--- src/rtl/fifo_memory_pkg.sv ---
// Shared defaults and width helpers for the fifo_memory block.
package fifo_memory_pkg;

  localparam int DEF_DATA_WIDTH = 8;
  localparam int DEF_FIFO_DEPTH = 16;

  // Depth is at least 2, so the pointer is always at least one bit wide.
  function automatic int ptr_width(input int depth);
    return $clog2(depth);
  endfunction

  function automatic int cnt_width(input int depth);
    return $clog2(depth + 1);
  endfunction

endpackage

--- src/rtl/fifo_memory_ram.sv ---
// Simple dual-port storage: synchronous write, registered synchronous read.
module fifo_memory_ram
  import fifo_memory_pkg::*;
#(
  parameter int DATA_WIDTH = DEF_DATA_WIDTH,
  parameter int DEPTH      = DEF_FIFO_DEPTH,
  parameter int AW         = ptr_width(DEF_FIFO_DEPTH)
) (
  input  logic                  clk,
  input  logic                  rst,
  input  logic                  we,
  input  logic [AW-1:0]         waddr,
  input  logic [DATA_WIDTH-1:0] wdata,
  input  logic                  re,
  input  logic [AW-1:0]         raddr,
  output logic [DATA_WIDTH-1:0] rdata
);

  logic [DATA_WIDTH-1:0] mem [DEPTH];

  always_ff @(posedge clk) begin
    if (we) mem[waddr] <= wdata;
  end

  // Read returns the pre-write word when both ports hit the same address.
  always_ff @(posedge clk) begin
    if (rst)     rdata <= '0;
    else if (re) rdata <= mem[raddr];
  end

endmodule

--- src/rtl/fifo_memory.sv ---
// Synchronous FIFO with pointer/count control; storage lives in fifo_memory_ram.
// Optional OVERFLOW/UNDERFLOW pulses are enabled by defining FIFO_MEMORY_OVF_UDF_EN.
module fifo_memory
  import fifo_memory_pkg::*;
#(
  parameter int DATA_WIDTH = DEF_DATA_WIDTH,
  parameter int FIFO_DEPTH = DEF_FIFO_DEPTH
) (
  input  logic                  Clk,
  input  logic                  Rst,
  input  logic                  WR,
  input  logic                  RD,
  input  logic [DATA_WIDTH-1:0] dataIn,
  output logic [DATA_WIDTH-1:0] dataOut,
`ifdef FIFO_MEMORY_OVF_UDF_EN
  output logic                  OVERFLOW,
  output logic                  UNDERFLOW,
`endif
  output logic                  EMPTY,
  output logic                  FULL
);

  localparam int PW = ptr_width(FIFO_DEPTH);
  localparam int CW = cnt_width(FIFO_DEPTH);

  logic [PW-1:0] wptr, rptr;
  logic [CW-1:0] count;
  logic          wr_ok, rd_ok;

  function automatic logic [PW-1:0] ptr_next(input logic [PW-1:0] p);
    return (p == PW'(FIFO_DEPTH - 1)) ? '0 : p + PW'(1);
  endfunction

  assign EMPTY = (count == '0);
  assign FULL  = (count == CW'(FIFO_DEPTH));

  // A read frees a slot on the same edge, so a full FIFO still accepts WR+RD.
  assign wr_ok = WR && (!FULL || RD);
  assign rd_ok = RD && !EMPTY;

  always_ff @(posedge Clk) begin
    if (Rst) begin
      wptr  <= '0;
      rptr  <= '0;
      count <= '0;
    end else begin
      if (wr_ok) wptr <= ptr_next(wptr);
      if (rd_ok) rptr <= ptr_next(rptr);
      case ({wr_ok, rd_ok})
        2'b10:   count <= count + CW'(1);
        2'b01:   count <= count - CW'(1);
        default: count <= count;
      endcase
    end
  end

`ifdef FIFO_MEMORY_OVF_UDF_EN
  always_ff @(posedge Clk) begin
    if (Rst) begin
      OVERFLOW  <= 1'b0;
      UNDERFLOW <= 1'b0;
    end else begin
      OVERFLOW  <= WR && FULL && !RD;
      UNDERFLOW <= RD && EMPTY;
    end
  end
`endif

  fifo_memory_ram #(
    .DATA_WIDTH (DATA_WIDTH),
    .DEPTH      (FIFO_DEPTH),
    .AW         (PW)
  ) u_ram (
    .clk   (Clk),
    .rst   (Rst),
    .we    (wr_ok),
    .waddr (wptr),
    .wdata (dataIn),
    .re    (rd_ok),
    .raddr (rptr),
    .rdata (dataOut)
  );

endmodule

--- config.mk ---
export PLATFORM = asap7
export DESIGN_NAME = fifo_memory
export DESIGN_NICKNAME = d
export VERILOG_FILES = /design/src/rtl/fifo_memory_pkg.sv /design/src/rtl/fifo_memory_ram.sv /design/src/rtl/fifo_memory.sv
export SDC_FILE = /design/constraint.sdc
export NUM_CORES = 1
export LEC_CHECK = 0
export BUFFER_PORTS_ARGS = -buffer_cell BUFx2_ASAP7_75t_R
export CAP_MARGIN = 20
export CORE_MARGIN = 1
export CORE_UTILIZATION = 55
export CORNER = WC
export DETAILED_ROUTE_END_ITERATION = 16
export PLACE_DENSITY = 0.75
export REMOVE_ABC_BUFFERS = 1
export SLEW_MARGIN = 20
export SYNTH_ARGS = -nofsm -noshare
export SYNTH_HDL_FRONTEND = slang
export SYNTH_HIERARCHICAL = 1
export SYNTH_MINIMUM_KEEP_SIZE = 0
export SYNTH_SLANG_ARGS = --single-unit
export TNS_END_PERCENT = 20
--- constraint.sdc ---
# times in ps, capacitances in fF
create_clock -name Clk -period 1410 [get_ports Clk]
set_clock_uncertainty 10 [all_clocks]
set_input_delay 0 -clock Clk [delete_from_list [all_inputs] [get_ports Clk]]
set_output_delay 0 -clock Clk [all_outputs]
set_load 2 [all_outputs]
==> parameters.txt, run 1 <==
Parameter                              Value

CTS
  Later-pin clock latency in the skew report ... ~120 ps
  Longest Clk Path Bufs ... 2
  Root Driver ... BUFx4
  Number of levels in the clock H-tree ... 4
  TritonCTS clock tree ... built
  Post-CTS Resized ... 0
  Num CTS Buffers ... 17
  Clock slew at reported path FFs ... 24 ps
  Clock Sink Count ... around 150

Worst hold path
  Worst min-delay path class ... in2reg

GRT
  Total global-route track usage ... under 10%
  Overall overflow remaining after global route ... 0
  Wire length of the first global-routing pass ... around 3 mm
  Vias in the first global route ... ~6300
  Largest net degree at the start of global routing ... 67

Placed design
  Number of port buffers ... 21
  Final estimated routing congestion in global placement ... about 0.6
  Post-detailed-placement half-perimeter wirelength ... 1.300 mm

Yosys
  Top flip-flop cell by instance count after synthesis ... DFFHQNx1
  Area contributors post-synth ... DFFHQNx1, NAND2x1, OA21x2
  Post-synthesis instance area ... about 100 sq um
  Most frequently used cell type in the post-synthesis netlist ... NAND2x1
  Gate count after technology mapping ... 796
  Most instantiated cells after synthesis ... NAND2x1, DFFHQNx1, OA21x2, INVx1, AO21x1
  Count of state elements after synthesis ... around 150
  Number of distinct standard cells referenced by the synthesized netlist ... 37
  Share of the synthesized area in the top cell type ... between 40% and 50%
  Share of the yosys chip area belonging to registers ... 42.29%
  Share of flip-flops with an asynchronous set or reset ... 0%
  Yosys warns ... 33
  Mean cell area of the mapped netlist ... roughly 0.13 sq um
  Cell type with the highest aggregate area in the netlist ... DFFHQNx1

Timing
  Final setup violation count ... 0
  Final number of hold-violating endpoints ... 0
  Headroom to the max-slew limit ... about a quarter
  RSZ-0062 raised after global routing ... no
  Final critical-path share of the clock period ... ~45%
  WHS ... 7.576 ps
  Final min period ... between 600 and 700 ps
  Final TNS setup ... 0 ps
  Max frequency ... around 1.6 GHz
  Count of final max-slew check failures ... 0
  Measured slew at the worst slew-check pin ... 244.0 ps

Detailed routing
  M3 wire length ... ~970 um
  Antenna-violating nets left ... 0
  Starting DRC count in detailed routing ... roughly 190
  Average wire per cell in the routed design ... about 2.1 um
  DRT Wirelength ... 1.966 mm
  Residual DRC count ... 0
  Total via count in the routed design ... about 6800
  M4 routed wirelength ... around 180 um
  Number of vias per cell ... about 7.2
  First-pass detailed-route iteration total ... 4
  Top layer reached by signal wires ... M5
  Length of routed wiring on M2 ... just under 800 um

Final layout
  Antenna Cells ... 0
  Fraction of final layout cells sized beyond drive strength 1 ... between 30% and 40%
  Net count of the finished layout ... ~840
  Area added between synthesis and finish ... 8.145%

Pwr
  Lkg Pwr ... between 1000 and 1500 nW
  Maximum vdd ir drop ... roughly 0.00098 V
  Power Density ... between 3000 and 4000 mW/mm^2

Floorplanning
  Count of pins on the block boundary ... 22
  Core Box Area ... ~180 sq um
  Site row count ... 50
  Width of the die ... about 16 um
  Die extent in y ... approximately 16 um
  Floorplan die area ... roughly 250 sq um
  Starting Density ... 55.93%

Worst setup path
  CP Launch Type ... register
  Critical path class ... reg2reg
  Crit-path max FO ... between 60 and 70
  Required @ worst endpoint ... 1501 ps
  Data arrival time of the critical path ... 730 ps
  Kind of capture point of the worst setup path ... register

Outcome
  Outcome ... finished clean

Flow run
  Number of max-cap violations ... 0
[per-layer routing]
layer  GRT usage [%]  up-vias
M4             3.091       39
M5             2.360        0
M3             19.89      382
M7                 0        -
M1                 -     2688
M2             22.81     3667
M6                 0        0
[worst max-delay path, stage by stage, from the launching register on]
cell and delay (ps):
DFFHQNx1 108, INVx4 83, BUFx5 125, INVx8 63
AO21x1 46, AO222x2 67, AOI211x1 29, OA31x2 50
[cells by family (layout without fill, tap and decap cells)]
logic type                 count (synthesis)  in the layout  synth area share [%]
buffers and inverters                    143            183                 9.692
adders and majority gates                  2              2                0.3973
xor gates and xnor gates                   3              3                0.4683
AOI/OAI and AO/OA                        225            225                 23.00
DFF                                      149            149                 42.29
and+or+nand+nor                          274            274                 24.15
[final cells by class]
cell class	instances	area [sq um]
fillers	880	72.59
multi-input cells	504	49.34
flip-flops and latches	149	43.45
clock buffers	27	5.847
repair buffers	71	5.424
inverters	80	3.689
well taps	100	2.916
clock inverters	5	0.4520
[per-stage QoR]
stage | area [sq um] | std cells | setup slack [ps] | util, % | power [mW]
2_1_floorplan | 96.43 | 733 | 367.2 | - | 0.2132
3_3_place_gp | 101.0 | 855 | 794.8 | 55.00 | 0.2250
3_5_place_dp | 101.0 | 855 | 784.3 | 55.00 | 0.2264
4_1_cts | 110.6 | 932 | 783.2 | 60.21 | 0.3349
5_1_grt | 111.1 | 936 | 751.0 | 60.48 | 0.3439
6_report | 111.1 | 936 | 771.4 | 60.48 | 0.3354
[worst paths after layout]
check	from	endpoint	slack [ps]	cells after the start
hold / removal	RD	count[4]	8	7
hold reg to reg	u_ram/mem[4][5]	u_ram/mem[4][5]	88	2
setup / recovery	rptr[1]	u_ram/rdata[7]	771	7
setup reg to reg	rptr[1]	u_ram/rdata[7]	771	7
[layout by cell type (no fill, tap or decap), types with 6 or more instances in the layout]
cell type	count
AND2x2	11
OA211x2	53
INVx1	75
OR3x1	12
NAND2x1	159
BUFx10	20
BUFx4f	6
OA21x2	88
AO21x1	65
BUFx2	66
AND3x1	9
AO33x2	8
DFFHQNx1	149
NOR2x1	53
OR4x1	15
[registers in the layout, summed over array words and instances (netlist names)]
register	count
u_ram/rdata	8
u_ram/mem	128
rptr	4
wptr	4
count	5
[power by group]
group	internal [mW]	total [mW]	switching, mW
Combinational	0.0446	0.0862	0.0409
Sequential	0.128	0.141	0.0128
Clock	0.0695	0.108	0.0386
[repair_timing]
action                     CTS  global route
hold endpoints to repair   142             0
setup endpoints to repair    0             0
hold buffers                45             0
setup buffers                0             0
Power figures use the tool's default switching activity.
==> run 2, diff against run 1 <==
==> constraint.sdc (replaced) <==
# times in ps, capacitances in fF
create_clock -name Clk -period 600 [get_ports Clk]
set_clock_uncertainty 10 [all_clocks]
set_input_delay 0 -clock Clk [delete_from_list [all_inputs] [get_ports Clk]]
set_output_delay 0 -clock Clk [all_outputs]
set_load 2 [all_outputs]
==> run 2 against run 1 <==
Setup slack got worse by 730 ps. Hold slack got worse by 3.0 ps. Register-to-register slack worse by 730 ps. Die area did not move. Final cell count is 0.96% higher. Critical path type unchanged. Critical endpoint is now u_ram/mem[13][1]. Largest power group unchanged.
==> parameters.txt, run 2 (synthesis results as in run 1) <==
Parameter                              Value

Outcome
  Outcome ... finished clean (unchanged)

Timing
  Max frequency ... 1.802 GHz (was 1.566 GHz)
  Final min period ... 554.8 ps (was 638.6 ps)
  Measured slew at the worst slew-check pin ... 231.6 ps (was 244.0 ps)
  Count of final max-slew check failures ... 0 (unchanged)
  Final critical-path share of the clock period ... 92.47% (was 45.29%)
  Headroom to the max-slew limit ... 27.64% (was 23.74%)
  Final number of hold-violating endpoints ... 0 (unchanged)
  Final setup violation count ... 0 (unchanged)
  RSZ-0062 raised after global routing ... no (unchanged)

CTS
  Num CTS Buffers ... 17 (unchanged)
  Post-CTS Setup Repair Bufs ... 0 (unchanged)
  Longest Clk Path Bufs ... 2 (unchanged)
  Number of levels in the clock H-tree ... 4 (unchanged)
  Clock Sink Count ... 149 (unchanged)
  TritonCTS clock tree ... built (unchanged)
  Post-CTS Resized ... 0 (unchanged)
  Clock slew at reported path FFs ... 25 ps (was 24 ps)
  Root Driver ... BUFx4 (unchanged)
  Later-pin clock latency in the skew report ... 126 ps (was 124 ps)

Final layout
  Registers with the most flip-flops ... u_ram/mem: 128 flops, u_ram/rdata: 8 flops, count: 5 flops (unchanged)
  Reg area ... 43.45 sq um (unchanged)
  Antenna Cells ... 0 (unchanged)
  Total area of multi-input combinational cells ... 49.34 sq um (unchanged)
  Post-layout util ... 60.76% (was 60.48%)
  Commonest non-fill, non-tap cells in the layout ... NAND2x1, DFFHQNx1, OA21x2 (unchanged)
  Area added between synthesis and finish ... 8.642% (was 8.145%)
  Final design area excluding fillers ... 111.6 sq um (was 111.1 sq um)
  Most flop-heavy register ... u_ram/mem (unchanged)
  Commonest non-fill, non-tap cell in the layout ... NAND2x1 (unchanged)
  Filler cell count ... 944 (was 880)
  Flip-flop count of the largest register, all copies and words added ... 128 (unchanged)
  Net count of the finished layout ... 846 (was 837)
  Fraction of final layout cells sized beyond drive strength 1 ... 34.44% (was 33.73%)

Floorplanning
  Count of pins on the block boundary ... 22 (unchanged)
  Width of the die ... 15.67 um (unchanged)
  Die extent in y ... 15.67 um (unchanged)
  Starting Density ... 55.93% (unchanged)
  Floorplan die area ... 245.5 sq um (unchanged)
  Site row count ... 50 (unchanged)
  Core Box Area ... 183.7 sq um (unchanged)

Worst setup path
  Required @ worst endpoint ... 707 ps (was 1501 ps)
  CP Launch Type ... register (unchanged)
  Critical path class ... reg2reg (unchanged)
  Kind of cell with the highest combined delay on the critical path ... simple AND/OR/NAND/NOR gates (was buffers and inverters)
  Cell at the slowest stage of the critical path ... DFFHQNx1 (was BUFx5)
  Crit-path max cell delay ... 108 ps (was 125 ps)
  Data arrival time of the critical path ... 662 ps (was 730 ps)
  Crit-path max FO ... 16 (was 66)
  Startpoint of the most critical register-to-register path ... count[3] (was rptr[1])
  WP depth ... 9 (was 7)
  Destination of the critical timing path ... u_ram/mem[13][1] (was u_ram/rdata[7])
  Cells traversed along the worst timing path ... AND4x2, AO31x2, INVx1, AND3x1, AND3x1, BUFx2, NOR2x1, AO21x1, BUFx2 (was INVx4, BUFx5, INVx8, AO21x1, AO222x2, AOI211x1, OA31x2)
  Kind of capture point of the worst setup path ... register (unchanged)
  Endpoint of the worst-slack reg-to-reg timing path ... u_ram/mem[13][1] (was u_ram/rdata[7])
  Flop2flop setup slack ... 45 ps (was 771 ps)
  Worst path bufs/invs ... 3 (unchanged)
  Reg2reg path depth ... 9 (was 7)
  Launch point of the critical path ... count[3] (was rptr[1])

Worst hold path
  Startpoint of the worst hold path ... RD (unchanged)
  Worst min-delay path class ... in2reg (unchanged)

Placed design
  Post-detailed-placement half-perimeter wirelength ... 1.314 mm (was 1.300 mm)
  Total placed instance area ... 102.2 sq um (was 101.0 sq um)
  Final estimated routing congestion in global placement ... 0.5843 (was 0.5981)
  Number of port buffers ... 21 (unchanged)

GRT
  Wire length of the first global-routing pass ... 3.066 mm (was 3.079 mm)
  Overall overflow remaining after global route ... 0 (unchanged)
  Total global-route track usage ... 9.861% (was 9.904%)
  Largest net degree at the start of global routing ... 37 (was 67)
  Vias in the first global route ... 6226 (was 6276)

Detailed routing
  First-pass detailed-route iteration total ... 6 (was 4)
  Antenna-violating nets left ... 0 (unchanged)
  Number of vias per cell ... 7.224 (was 7.239)
  DRT Wirelength ... 1.941 mm (was 1.966 mm)
  Residual DRC count ... 0 (unchanged)
  Average wire per cell in the routed design ... 2.054 um (was 2.100 um)
  Total via count in the routed design ... 6827 (was 6776)
  Starting DRC count in detailed routing ... 147 (was 192)

Pwr
  Maximum vdd ir drop ... 0.002219 V (was 0.0009802 V)
  Lkg Pwr ... 1362 nW (was 1349 nW)
  Power Density ... 7033 mW/mm^2 (was 3019 mW/mm^2)

Flow run
  Number of max-cap violations ... 0 (unchanged)
==> run 2: per-stage QoR <==
stage	setup WS [ps]	power [mW]	hold slack, ps	setup TNS (ps)	instances
after detailed placement	64.54	0.5337	23.63	0	869
after global placement	73.02	0.5304	23.30	0	869
after floorplan	-442.8	0.4995	-18.68	-3220	733
after global routing	32.45	0.8068	4.898	0	945
after CTS	53.06	0.7859	1.581	0	945
final	45.17	0.7851	4.561	0	945
==> run 2: repair_timing <==
item                                   CTS  global route
setup endpoints to repair                0             0
endpoints found under the hold margin  142             0
hold buffers                            44             0
==> run 2: worst min-delay path by stage <==
stage                     to  slack [ps]  depth (start not counted)
floorplan           count[3]         -19                          1
global placement    count[4]          23                          2
detailed placement  count[4]          24                          2
CTS                 count[4]           2                          7
global route        count[4]           5                          7
finish              count[4]           5                          7
==> run 2: power by group <==
group / leakage (nW) / switching, mW / internal (mW) / total (mW)
Combinational: 764 / 0.0972 / 0.105 / 0.203
Clock: 128 / 0.0902 / 0.161 / 0.252
Sequential: 469 / 0.0294 / 0.300 / 0.330
==> run 2: layout make-up <==
cell class              instances  area share, %
clock buffers                  26          5.133
clock inverters                 6         0.4441
inverters                      80          3.305
multi-input cells             504          44.20
flip-flops and latches        149          38.92
well taps                     100          2.612
repair buffers                 80          5.381
==> run 2: worst register-to-register path, delay by kind of cell (launching register included) <==
kind	cells	stage delay, ps
and+or+nand+nor	4	218
buffers and inverters	3	138
DFF	1	108
AOI/OAI and AO/OA	2	74
==> run 2: per-layer routing <==
layer / vias up / global-route usage [%] / routed length (um)
M7: - / 0 / 0
M6: 0 / 0 / 0
M5: 0 / 2.076 / 27
M4: 29 / 2.721 / 180
M3: 358 / 19.58 / 941
M2: 3733 / 23.55 / 791
M1: 2707 / - / -
==> run 3, diff against run 2 <==
--- a/config.mk
+++ b/config.mk
@@ -7,10 +7,12 @@
 export LEC_CHECK = 0
 export BUFFER_PORTS_ARGS = -buffer_cell BUFx2_ASAP7_75t_R
 export CAP_MARGIN = 20
+export CORE_ASPECT_RATIO = 0.9
 export CORE_MARGIN = 1
 export CORE_UTILIZATION = 55
 export CORNER = WC
 export DETAILED_ROUTE_END_ITERATION = 16
+export GPL_ROUTABILITY_DRIVEN = 0
 export PLACE_DENSITY = 0.75
 export REMOVE_ABC_BUFFERS = 1
 export SLEW_MARGIN = 20
==> run 3 against run 2 <==
Die area hardly changed. Maximum frequency is 3.8% lower. Clock-buffer cell count is 2 higher. Sequential share of layout area is 0.29 points higher. Global-route usage is 0.16 points lower. Design area is 0.74% lower. Combinational power hardly changed. Wire length is 1.1% lower. Setup slack worse by 22 ps. Critical path type unchanged. Largest cell class unchanged. Highest routed layer is now M7.
==> parameters.txt, run 3 (synthesis results as in run 1) <==
Parameter                              Value

Outcome
  Outcome ... finished clean (unchanged)

Detailed routing
  Starting DRC count in detailed routing ... 159 (was 147)
  DRT Wirelength ... 1.919 mm (was 1.941 mm)
  Average wire per cell in the routed design ... 2.044 um (was 2.054 um)
  Total via count in the routed design ... 6842 (was 6827)
  Number of vias per cell ... 7.286 (was 7.224)
  Residual DRC count ... 0 (unchanged)
  First-pass detailed-route iteration total ... 5 (was 6)
  Antenna-violating nets left ... 0 (unchanged)

CTS
  Post-CTS Resized ... 0 (unchanged)
  TritonCTS clock tree ... built (unchanged)
  Later-pin clock latency in the skew report ... 124 ps (was 126 ps)
  Num CTS Buffers ... 17 (unchanged)
  Longest Clk Path Bufs ... 2 (unchanged)
  Hold bufs inserted after CTS ... 46 (was 44)
  Clock Sink Count ... 149 (unchanged)
  Clock slew at reported path FFs ... 22 ps (was 25 ps)
  Root Driver ... BUFx4 (unchanged)
  Number of levels in the clock H-tree ... 4 (unchanged)
  Post-CTS Setup Repair Bufs ... 0 (unchanged)

Final layout
  Area added between synthesis and finish ... 7.833% (was 8.642%)
  Post-layout util ... 60.78% (was 60.76%)
  Filler cell count ... 908 (was 944)
  Net count of the finished layout ... 846 (unchanged)
  Commonest non-fill, non-tap cell in the layout ... NAND2x1 (unchanged)
  Antenna Cells ... 0 (unchanged)
  Registers with the most flip-flops ... u_ram/mem: 128 flops, u_ram/rdata: 8 flops, count: 5 flops (unchanged)
  Flip-flop count of the largest register, all copies and words added ... 128 (unchanged)
  Commonest non-fill, non-tap cells in the layout ... NAND2x1, DFFHQNx1, OA21x2 (unchanged)
  Most flop-heavy register ... u_ram/mem (unchanged)
  Fraction of final layout cells sized beyond drive strength 1 ... 34.44% (unchanged)

Pwr
  Comb pwr share ... 26.8% (was 25.9%)
  Switch share ... 27.79% (was 27.62%)
  Maximum vdd ir drop ... 0.002300 V (was 0.002219 V)
  Power Density ... 6896 mW/mm^2 (was 7033 mW/mm^2)
  Fraction of power consumed by the clock network ... 29.9% (was 32.0%)
  Cell-internal power ... 550.4 uW (was 566.9 uW)
  Switching component of the power ... 212.4 uW (was 216.9 uW)
  Lkg Pwr ... 1341 nW (was 1362 nW)
  Proportion of power drawn by flip-flops and latches ... 43.3% (was 42.1%)

Timing
  Final TNS setup ... 0 ps (unchanged)
  Final number of hold-violating endpoints ... 0 (unchanged)
  RSZ-0062 raised after global routing ... no (unchanged)
  Count of final max-slew check failures ... 0 (unchanged)
  Final setup violation count ... 0 (unchanged)
  Headroom to the max-slew limit ... 23.43% (was 27.64%)
  Final min period ... 576.5 ps (was 554.8 ps)
  Max frequency ... 1.735 GHz (was 1.802 GHz)
  Measured slew at the worst slew-check pin ... 245.0 ps (was 231.6 ps)
  Final critical-path share of the clock period ... 96.08% (was 92.47%)

GRT
  Vias in the first global route ... 6347 (was 6226)
  Wire length of the first global-routing pass ... 3.055 mm (was 3.066 mm)
  Largest net degree at the start of global routing ... 43 (was 37)
  Overall overflow remaining after global route ... 0 (unchanged)
  Total global-route track usage ... 9.696% (was 9.861%)

Worst setup path
  Dominant cell type by count on the critical path ... BUFx2
  Cells traversed along the worst timing path ... AND4x2, AO31x2, INVx1, AND3x1, BUFx2, AND2x2, NOR2x1, AO21x1, BUFx2 (was AND4x2, AO31x2, INVx1, AND3x1, AND3x1, BUFx2, NOR2x1, AO21x1, BUFx2)
  Data arrival time of the critical path ... 683 ps (was 662 ps)
  Kind of capture point of the worst setup path ... register (unchanged)
  Flop2flop setup slack ... 24 ps (was 45 ps)
  Critical path class ... reg2reg (unchanged)
  Cell at the slowest stage of the critical path ... DFFHQNx1 (unchanged)
  CP Launch Type ... register (unchanged)
  Crit-path max cell delay ... 108 ps (about the same)
  Crit-path max FO ... 16 (unchanged)
  Required @ worst endpoint ... 706 ps (was 707 ps)

Floorplanning
  Width of the die ... 16.41 um (was 15.67 um)
  Core Box Area ... 182.3 sq um (was 183.7 sq um)
  Die extent in y ... 14.97 um (was 15.67 um)
  Starting Density ... 56.37% (was 55.93%)
  Floorplan die area ... 245.5 sq um (about the same)
  Site row count ... 47 (was 50)
  Count of pins on the block boundary ... 22 (unchanged)

Placed design
  Number of port buffers ... 21 (unchanged)
  Post-detailed-placement half-perimeter wirelength ... 1.230 mm (was 1.314 mm)

Worst hold path
  Worst min-delay path class ... in2reg (unchanged)

Flow run
  Number of max-cap violations ... 0 (unchanged)
run 3: cell types whose count changed in the layout (fill, tap and decap cells not counted):
cell,change
BUFx10,+1
INVx5,-2
BUFx2,+3
BUFx24,-2
run 3: path summary, 6_finish.rpt:
path              startpoint               to  cells past startpoint
max                 count[3]  u_ram/mem[1][4]                      9
min                      Rst          rptr[3]                      7
max reg2reg         count[3]  u_ram/mem[1][4]                      9
min reg2reg  u_ram/mem[8][2]  u_ram/mem[8][2]                      2
run 3: routing by layer:
layer  up-vias  GRT usage (%)  wire, um
M7           -         0.2081         4
M6           2        0.02633         0
M5           2          2.082        34
M4          41          2.682       170
M3         347          19.43       943
M2        3744          22.83       765
M1        2706              -         -
run 3: area by class of cell:
cell class	instances	area, sq um	share of cell area (%)
multi-input cells	504	49.34	44.53
flip-flops and latches	149	43.45	39.22
repair buffers	80	6.007	5.422
clock buffers	28	5.278	4.764
inverters	80	3.689	3.329
well taps	94	2.741	2.474
clock inverters	4	0.2916	0.2632
run 3: power by group through the flow:
stage                     clock network [mW]  registers, mW  logic, mW
after floorplan                            0          0.334      0.165
after global placement                     0          0.337      0.191
after detailed placement                   0          0.338      0.194
after CTS                              0.230          0.331      0.204
after global routing                   0.237          0.333      0.215
final                                  0.229          0.331      0.205
run 3: worst max-delay path: cells and delay by family, from the launching register on:
family | cells | cell delay [ps]
buf+inv | 3 | 129
simple gates | 4 | 240
flops | 1 | 108
compound gates | 2 | 74
run 3: through the flow:
| stage | instance area [sq um] | power [mW] | worst slack (ps) | hold WS [ps] | cells |
|---|---|---|---|---|---|
| 5_1_grt | 110.8 | 0.7849 | 7.470 | 8.698 | 939 |
| 4_1_cts | 110.8 | 0.7648 | 34.58 | 4.297 | 939 |
| 3_3_place_gp | 101.9 | 0.5281 | 69.64 | 22.04 | 861 |
| 2_1_floorplan | 96.43 | 0.4995 | -442.8 | -18.68 | 733 |
| 6_report | 110.8 | 0.7641 | 23.51 | 11.41 | 939 |
| 3_5_place_dp | 101.9 | 0.5319 | 60.02 | 22.75 | 861 |
